File: config.mk
export PLATFORM = asap7
export DESIGN_NAME = mem_rd_arbiter
export DESIGN_NICKNAME = d
export VERILOG_FILES = /design/src/rtl/mem_rd_arbiter.sv
export SDC_FILE = /design/constraint.sdc
export NUM_CORES = 1
export LEC_CHECK = 0
export ABC_AREA = 1
export BUFFER_PORTS_ARGS = -buffer_cell BUFx4_ASAP7_75t_R
export CORE_MARGIN = 1.5
export CORE_UTILIZATION = 30
export CORNER = WC
export DETAILED_ROUTE_END_ITERATION = 10
export HOLD_SLACK_MARGIN = 2.0
export MAX_ROUTING_LAYER = M5
export PLACE_DENSITY = 0.63
export SYNTH_ARGS = -nofsm -noshare
export SYNTH_HDL_FRONTEND = slang
export SYNTH_SLANG_ARGS = --single-unit
export TNS_END_PERCENT = 100
File: constraint.sdc
# times in ps, capacitances in fF
create_clock -name clk_in -period 1030 [get_ports clk_in]
set_clock_uncertainty 5 [all_clocks]
set_input_delay 51.5 -clock clk_in [delete_from_list [all_inputs] [get_ports clk_in]]
set_output_delay 51.5 -clock clk_in [all_outputs]
set_load 3 [all_outputs]
File: src/rtl/mem_rd_arbiter.sv
// Two-requester read arbiter for a single registered-read memory port.
// Round-robin grant, read-after-write hazard stall, one read in flight.
module mem_rd_arbiter #(
    parameter int ADDR_W = 8,
    parameter int DATA_W = 16
) (
    input  logic              clk_in,
    input  logic              reset,
    input  logic              req0_i,
    input  logic [ADDR_W-1:0] addr0_i,
    output logic              gnt0_o,
    output logic              rvalid0_o,
    input  logic              req1_i,
    input  logic [ADDR_W-1:0] addr1_i,
    output logic              gnt1_o,
    output logic              rvalid1_o,
    output logic [DATA_W-1:0] rdata_o,
    output logic [ADDR_W-1:0] r_addr_o,
    input  logic [DATA_W-1:0] r_data_i,
    input  logic              w_en_i,
    input  logic [ADDR_W-1:0] w_addr_i,
    output logic              busy_o
);

    typedef enum logic [1:0] {
        IDLE  = 2'd0,
        ISSUE = 2'd1,
        WAIT  = 2'd2
    } state_t;

    state_t            state_q;
    logic              last_q;
    logic              id_q;
    logic              rvalid0_q;
    logic              rvalid1_q;
    logic [DATA_W-1:0] rdata_q;
    logic [ADDR_W-1:0] r_addr_q;

    logic              win_id;
    logic [ADDR_W-1:0] win_addr;
    logic              hazard;
    logic              grant;

    // Winner is chosen first; the hazard then only vetoes that winner,
    // so a stalled winner never hands the slot to the other requester.
    always_comb begin
        win_id = 1'b0;
        if (req0_i && req1_i) begin
            win_id = ~last_q;
        end else begin
            win_id = req1_i;
        end
        win_addr = win_id ? addr1_i : addr0_i;
        hazard   = w_en_i && (w_addr_i == win_addr);
        grant    = (state_q == IDLE) && (req0_i || req1_i) && !hazard && !reset;
    end

    always_ff @(posedge clk_in or posedge reset) begin
        if (reset) begin
            state_q   <= IDLE;
            last_q    <= 1'b1;
            id_q      <= 1'b0;
            rvalid0_q <= 1'b0;
            rvalid1_q <= 1'b0;
            rdata_q   <= '0;
            r_addr_q  <= '0;
        end else begin
            rvalid0_q <= 1'b0;
            rvalid1_q <= 1'b0;
            case (state_q)
                IDLE: begin
                    if (grant) begin
                        r_addr_q <= win_addr;
                        id_q     <= win_id;
                        last_q   <= win_id;
                        state_q  <= ISSUE;
                    end
                end
                ISSUE: begin
                    state_q <= WAIT;
                end
                WAIT: begin
                    rdata_q   <= r_data_i;
                    rvalid0_q <= ~id_q;
                    rvalid1_q <= id_q;
                    state_q   <= IDLE;
                end
                default: begin
                    state_q <= IDLE;
                end
            endcase
        end
    end

    assign gnt0_o    = grant & ~win_id;
    assign gnt1_o    = grant & win_id;
    assign rvalid0_o = rvalid0_q;
    assign rvalid1_o = rvalid1_q;
    assign rdata_o   = rdata_q;
    assign r_addr_o  = r_addr_q;
    assign busy_o    = (state_q != IDLE);

endmodule

==> flow_metrics.env, run 1 <==
export IMPL_outcome="finished clean"
export IMPL_fin_crit_ps=758
export IMPL_startpoint_type="flop"
export IMPL_io_pins=74
export IMPL_cts_buffers=5
export IMPL_syn_cell_area_um2=30.2
export IMPL_grt_pass1_wl_um=1020
export IMPL_clock_latency_ps=75
export IMPL_hold_buffers=0
export IMPL_path_clk_slew_ps=44
export IMPL_synthToLayoutAreaGrowth_pct=34.9
export IMPL_ir_drop_mv=1.00
export IMPL_critPathArrivalTime_ps=701
export IMPL_cts_sinks=30
export IMPL_fin_nets=387
export IMPL_start_util_pct=31.1
export IMPL_fmax_mhz=1320
export IMPL_whs_ps=24.0
export IMPL_initialDrtViolationCount=37
export IMPL_tightest_slew_ps=227
export IMPL_power_mw=0.112
export IMPL_fp_row_count=36
export IMPL_max_stage_delay_ps=107
export IMPL_path_class="reg2out"
export IMPL_drc=0
export IMPL_via_per_inst=5.27
export IMPL_fp_coreArea_um2=97.1
export IMPL_drt_first_pass_iters=3
export IMPL_grt_usage_pct=6.10
export IMPL_final_area_um2=40.8
export IMPL_dp_hpwl_um=530
export IMPL_dpl_cell_count=407
export IMPL_worstPathCellList="INVx1 > AOI21x1 > NOR2x1 > NOR2x1 > XNOR2x2 > NAND2x1 > NOR2x1 > AOI21x1 > NAND2x2 > INVx2 > BUFx4"
export IMPL_place_area_um2=39.9
export IMPL_post_route_cells_drive_above_1_share_pct=30.3
export IMPL_wl_per_cell_um=1.54
export IMPL_gr_total_overflow=0
export IMPL_post_cts_resized=0
export IMPL_cts_tree="built"
export IMPL_setup_viol_count_final=0
export IMPL_gp_congestion=0.488
export IMPL_end_kind="output pin"
export IMPL_clockBufferDepth=2
export IMPL_ys_ff_latch=30
export IMPL_crit_top_cell="NOR2x1"
export IMPL_port_buffers=73
export IMPL_grt_max_degree=32
export IMPL_syn_inst=241
export IMPL_postCtsSetupRepairBufs=0
export IMPL_busiest_layer="M2"
export IMPL_critPathLaunch="last_q"
export IMPL_clockRootBuffer="BUFx2"
export IMPL_hold_path_class="in2async"
export IMPL_cp_required_ps=974
export IMPL_fin_cells=415
export IMPL_ys_seq_area_share_pct=37.6
export IMPL_die_area_um2=170
export IMPL_setup_tns_ps=0
export IMPL_grt_use_m2_pct=11.7
export IMPL_yosysWarnings=1
export IMPL_cts_max_level=2
export IMPL_p_per_area_nw_per_um2=2740
export IMPL_maxCapViolCount=0
export IMPL_diodes=0
export IMPL_setup_slack_ps=272
export IMPL_r2r_start="last_q"
export IMPL_grt_pass1_vias=2108
export IMPL_path_max_fanout=12
export IMPL_post_route_period_util_pct=73.6
export IMPL_synth_area_per_cell_um2=0.125
export IMPL_cp_slowest_cell="AOI21x1"
export IMPL_routed_wl_um=639
export IMPL_chipWidth_um=13.0
export IMPL_grt_use_m4_pct=2.09
export IMPL_ant_nets=0
export IMPL_reg2reg_depth=10
export IMPL_finalHoldViolCount=0
export IMPL_ys_types=22
export IMPL_rsz0062_at_grt="no"
export IMPL_chipHeight_um=13.0
export IMPL_slew_violations=0
export IMPL_vias=2185
export IMPL_place_ws_ps=355
export IMPL_m3_usage_pct=7.78
export IMPL_fillers=524
export IMPL_final_util_pct=42.0
export IMPL_slew_headroom_pct=29.1
export IMPL_power_leakage_nw=391
-- sequential cells by signal (all words and copies together), names as in the netlist --
signal / count
id_q: 1
last_q: 1
r_addr_o: 8
rdata_o: 16
rvalid0_o: 1
rvalid1_o: 1
state_q: 2
-- per-layer routing --
layer,part of all wire (%),wire length [um]
M5,4.4,28
M3,40,253
M6,0,0
M7,0,0
M2,43,273
M4,13,83
-- report_power, final --
group          switching, mW  total [mW]  internal [mW]
combinational         0.0298      0.0554         0.0253
sequential           0.00266      0.0364         0.0336
clock                0.00918      0.0197         0.0105
-- cells in the mapped netlist --
library cell | n | area, um^2
NAND3x1 | 4 | 0.642
BUFx12f | 1 | 0.262
NOR3x1 | 1 | 0.160
DFFASRHQNx1 | 30 | 11.4
BUFx10 | 1 | 0.204
XNOR2x1 | 1 | 0.175
BUFx6f | 3 | 0.437
TIEHIx1 | 1 | 0.0437
INVx1 | 48 | 2.10
OAI21x1 | 11 | 1.28
XNOR2x2 | 2 | 0.321
AND2x2 | 2 | 0.175
NAND2x2 | 11 | 1.60
NAND2x1 | 43 | 3.76
NOR2x2 | 3 | 0.437
INVx2 | 2 | 0.117
OA211x2 | 1 | 0.117
NOR2x1 | 25 | 2.19
AOI21x1 | 14 | 1.63
AND3x1 | 16 | 1.40
BUFx2 | 4 | 0.292
AO21x1 | 17 | 1.49
-- layout by cell type (no fill, tap or decap), types with 4 or more instances in the layout --
cell type / Yosys / routed
BUFx4: 0 / 73
NOR2x1: 25 / 25
NAND3x1: 4 / 4
AOI21x1: 14 / 14
BUFx2: 4 / 6
NAND2x2: 11 / 11
AO21x1: 17 / 17
OAI21x1: 11 / 11
TIEHIx1: 1 / 30
DFFASRHQNx1: 30 / 30
INVx1: 48 / 47
AND3x1: 16 / 16
NAND2x1: 43 / 43
-- path summary, 6_finish.rpt --
check | endpoint | slack (ps)
max | gnt1_o | 272
min | r_addr_o[4] | 24
max reg2reg | last_q | 409
min reg2reg | rvalid1_o | 77
max in group asynchronous | last_q | 896
min in group clk_in | rdata_o[0] | 26
-- final cells by class --
| type | instances | area (um^2) | share of cell area [%] |
|---|---|---|---|
| Timing Repair Buffer | 74 | 7.52 | 18.5 |
| Tap cell | 72 | 2.10 | 5.15 |
| Inverter | 50 | 2.23 | 5.47 |
| Sequential cell | 30 | 11.4 | 27.9 |
| Clock buffer | 7 | 0.773 | 1.90 |
| Multi-Input combinational cell | 151 | 15.4 | 37.7 |
| Tie cell | 30 | 1.31 | 3.22 |
| Clock inverter | 1 | 0.0729 | 0.179 |
-- logic make-up after synthesis --
| family | count (synthesis) | share of synthesized area (%) |
|---|---|---|
| other | 1 | 0.145 |
| buffers and inverters | 59 | 11.3 |
| and+or+nand+nor | 105 | 34.3 |
| DFF | 30 | 37.6 |
| xor gates and xnor gates | 3 | 1.64 |
| AOI/OAI and AO/OA | 43 | 15.0 |
-- critical path: cells and delay by family, from the launching register on --
family                    cells  cell delay, ps
buffers and inverters         3              92
and+or+nand+nor               5             174
xor gates and xnor gates      1              65
DFF                           1             101
AOI/OAI and AO/OA             2             189
Power figures use the tool's default switching activity.
==> run 2: changes to the inputs <==
--- a/config.mk
+++ b/config.mk
@@ -13,7 +13,7 @@
 export DETAILED_ROUTE_END_ITERATION = 10
 export HOLD_SLACK_MARGIN = 2.0
 export MAX_ROUTING_LAYER = M5
-export PLACE_DENSITY = 0.63
+export PLACE_DENSITY = 0.65
 export SYNTH_ARGS = -nofsm -noshare
 export SYNTH_HDL_FRONTEND = slang
 export SYNTH_SLANG_ARGS = --single-unit
==> constraint.sdc (replaced) <==
# times in ps, capacitances in fF
create_clock -name clk_in -period 695 [get_ports clk_in]
set_clock_uncertainty 5 [all_clocks]
set_input_delay 34.75 -clock clk_in [delete_from_list [all_inputs] [get_ports clk_in]]
set_output_delay 34.75 -clock clk_in [all_outputs]
set_load 3 [all_outputs]
==> flow_metrics.env, run 2 (synthesized netlist as in run 1, its figures left out) <==
export IMPL_chipHeight_um=13.0
export IMPL_worstPathCellList="OAI21x1 > BUFx2 > NOR2x2 > OAI21x1 > NAND2x1 > NAND3x1 > NOR2x1 > AOI21x1 > NAND2x2 > INVx2 > BUFx4"
export IMPL_largest_reg_flops=16
export IMPL_fp_coreArea_um2=97.1
export IMPL_grt_use_m4_pct=1.68
export IMPL_end_kind="output pin"
export IMPL_slew_headroom_pct=33.9
export IMPL_m3_usage_pct=7.71
export IMPL_layout_common_cells="73 x BUFx4, 47 x INVx1, 43 x NAND2x1"
export IMPL_routed_wl_um=637
export IMPL_final_common_cell="BUFx4"
export IMPL_fmax_mhz=1530
export IMPL_post_route_period_util_pct=93.9
export IMPL_start_util_pct=31.1
export IMPL_power_leakage_nw=396
export IMPL_outcome="finished clean"
export IMPL_hold_buffers=0
export IMPL_ant_nets=0
export IMPL_diodes=0
export IMPL_setup_tns_ps=0
export IMPL_cts_sinks=30
export IMPL_synthToLayoutAreaGrowth_pct=36.4
export IMPL_startpoint_type="flop"
export IMPL_fin_cells=423
export IMPL_cts_buffers=5
export IMPL_rsz0062_at_grt="no"
export IMPL_ir_drop_mv=1.64
export IMPL_wl_per_cell_um=1.51
export IMPL_gr_total_overflow=0
export IMPL_vias=2161
export IMPL_cp_slowest_cell="DFFASRHQNx1"
export IMPL_clockBufferDepth=2
export IMPL_finalHoldViolCount=0
export IMPL_initialDrtViolationCount=7
export IMPL_cts_max_level=2
export IMPL_gp_congestion=0.503
export IMPL_post_route_cells_drive_above_1_share_pct=31.9
export IMPL_dp_hpwl_um=541
export IMPL_fin_nets=397
export IMPL_clock_latency_ps=72
export IMPL_crit_top_cell="OAI21x1"
export IMPL_cts_tree="built"
export IMPL_setup_viol_count_final=0
export IMPL_max_stage_delay_ps=105
export IMPL_wl_m3_um=257
export IMPL_grt_pass1_wl_um=983
export IMPL_drc=0
export IMPL_path_class="reg2out"
export IMPL_grt_max_degree=32
export IMPL_cp_required_ps=655
export IMPL_path_max_fanout=10
export IMPL_busiest_layer="M2"
export IMPL_grt_use_m2_pct=11.5
export IMPL_m4_length_um=65
export IMPL_slew_violations=0
export IMPL_die_area_um2=170
export IMPL_hold_path_class="in2reg"
export IMPL_via_per_inst=5.11
export IMPL_dpl_cell_count=413
export IMPL_path_clk_slew_ps=40
export IMPL_maxCapViolCount=0
export IMPL_drt_first_pass_iters=4
export IMPL_wl_m2_um=295
export IMPL_fin_crit_ps=653
export IMPL_clockRootBuffer="BUFx2"
export IMPL_io_pins=74
export IMPL_p_per_area_nw_per_um2=3860
export IMPL_fp_row_count=36
export IMPL_tightest_slew_ps=212
export IMPL_grt_usage_pct=5.88
export IMPL_chipWidth_um=13.0
export IMPL_critPathArrivalTime_ps=613
export IMPL_grt_pass1_vias=2073
export IMPL_port_buffers=73
==> run 2: cell count changes in the layout (fill, tap and decap cells not counted), sizes merged <==
| cell | before | now |
|---|---|---|
| BUF | 81 | 90 |
| INV | 51 | 50 |
==> run 2: timing repair <==
item	CTS	global route
gates resized for setup	0	0
setup endpoints to repair	0	1
setup buffers	0	4
==> run 2: final timing paths <==
path	from	to	slack, ps	cells past startpoint
max in group asynchronous	reset	last_q	571	2
setup reg to reg	last_q	r_addr_o[1]	114	11
min in group asynchronous	reset	rdata_o[4]	16	2
setup / recovery	last_q	gnt1_o	42	11
hold reg to reg	id_q	rvalid1_o	74	1
hold / removal	r_data_i[3]	rdata_o[3]	14	3
==> run 2: area by class of cell <==
type | count | area [um^2]
Fill cell | 521 | 55.9
Multi-Input combinational cell | 151 | 15.4
Sequential cell | 30 | 11.4
Timing Repair Buffer | 84 | 8.28
Inverter | 50 | 2.23
Tap cell | 72 | 2.10
Tie cell | 30 | 1.31
Clock buffer | 6 | 0.539
==> run 2: routing by layer <==
| layer | vias to the layer above | share of wire [%] |
|---|---|---|
| M5 | 0 | 3.0 |
| M1 | 915 | - |
| M4 | 20 | 10 |
| M2 | 1102 | 46 |
| M3 | 124 | 40 |
| M6 | 0 | 0 |
| M7 | - | 0 |
==> run 2: where the power goes <==
part	internal, mW	switching (mW)
registers	0.0499	0.00329
logic	0.0385	0.0453
clock network	0.00951	0.0120
==> run 2: critical path: cells and delay by family (launching register included) <==
kind | cells | cell delay, ps
compound gates | 3 | 164
simple gates | 5 | 140
buf+inv | 3 | 129
flops | 1 | 105
==> run 2: metrics by stage <==
stage	utilization [%]	setup slack (ps)	hold WS (ps)	area (um^2)	total power, mW
after global placement	41.6	110	80.2	40.4	0.138
after floorplan	-	214	56.8	31.5	0.110
after detailed placement	41.6	102	81.0	40.4	0.139
after CTS	42.1	21.2	11.9	40.9	0.160
final	42.4	42.1	14.3	41.2	0.159
after global routing	42.4	9.42	8.01	41.2	0.166
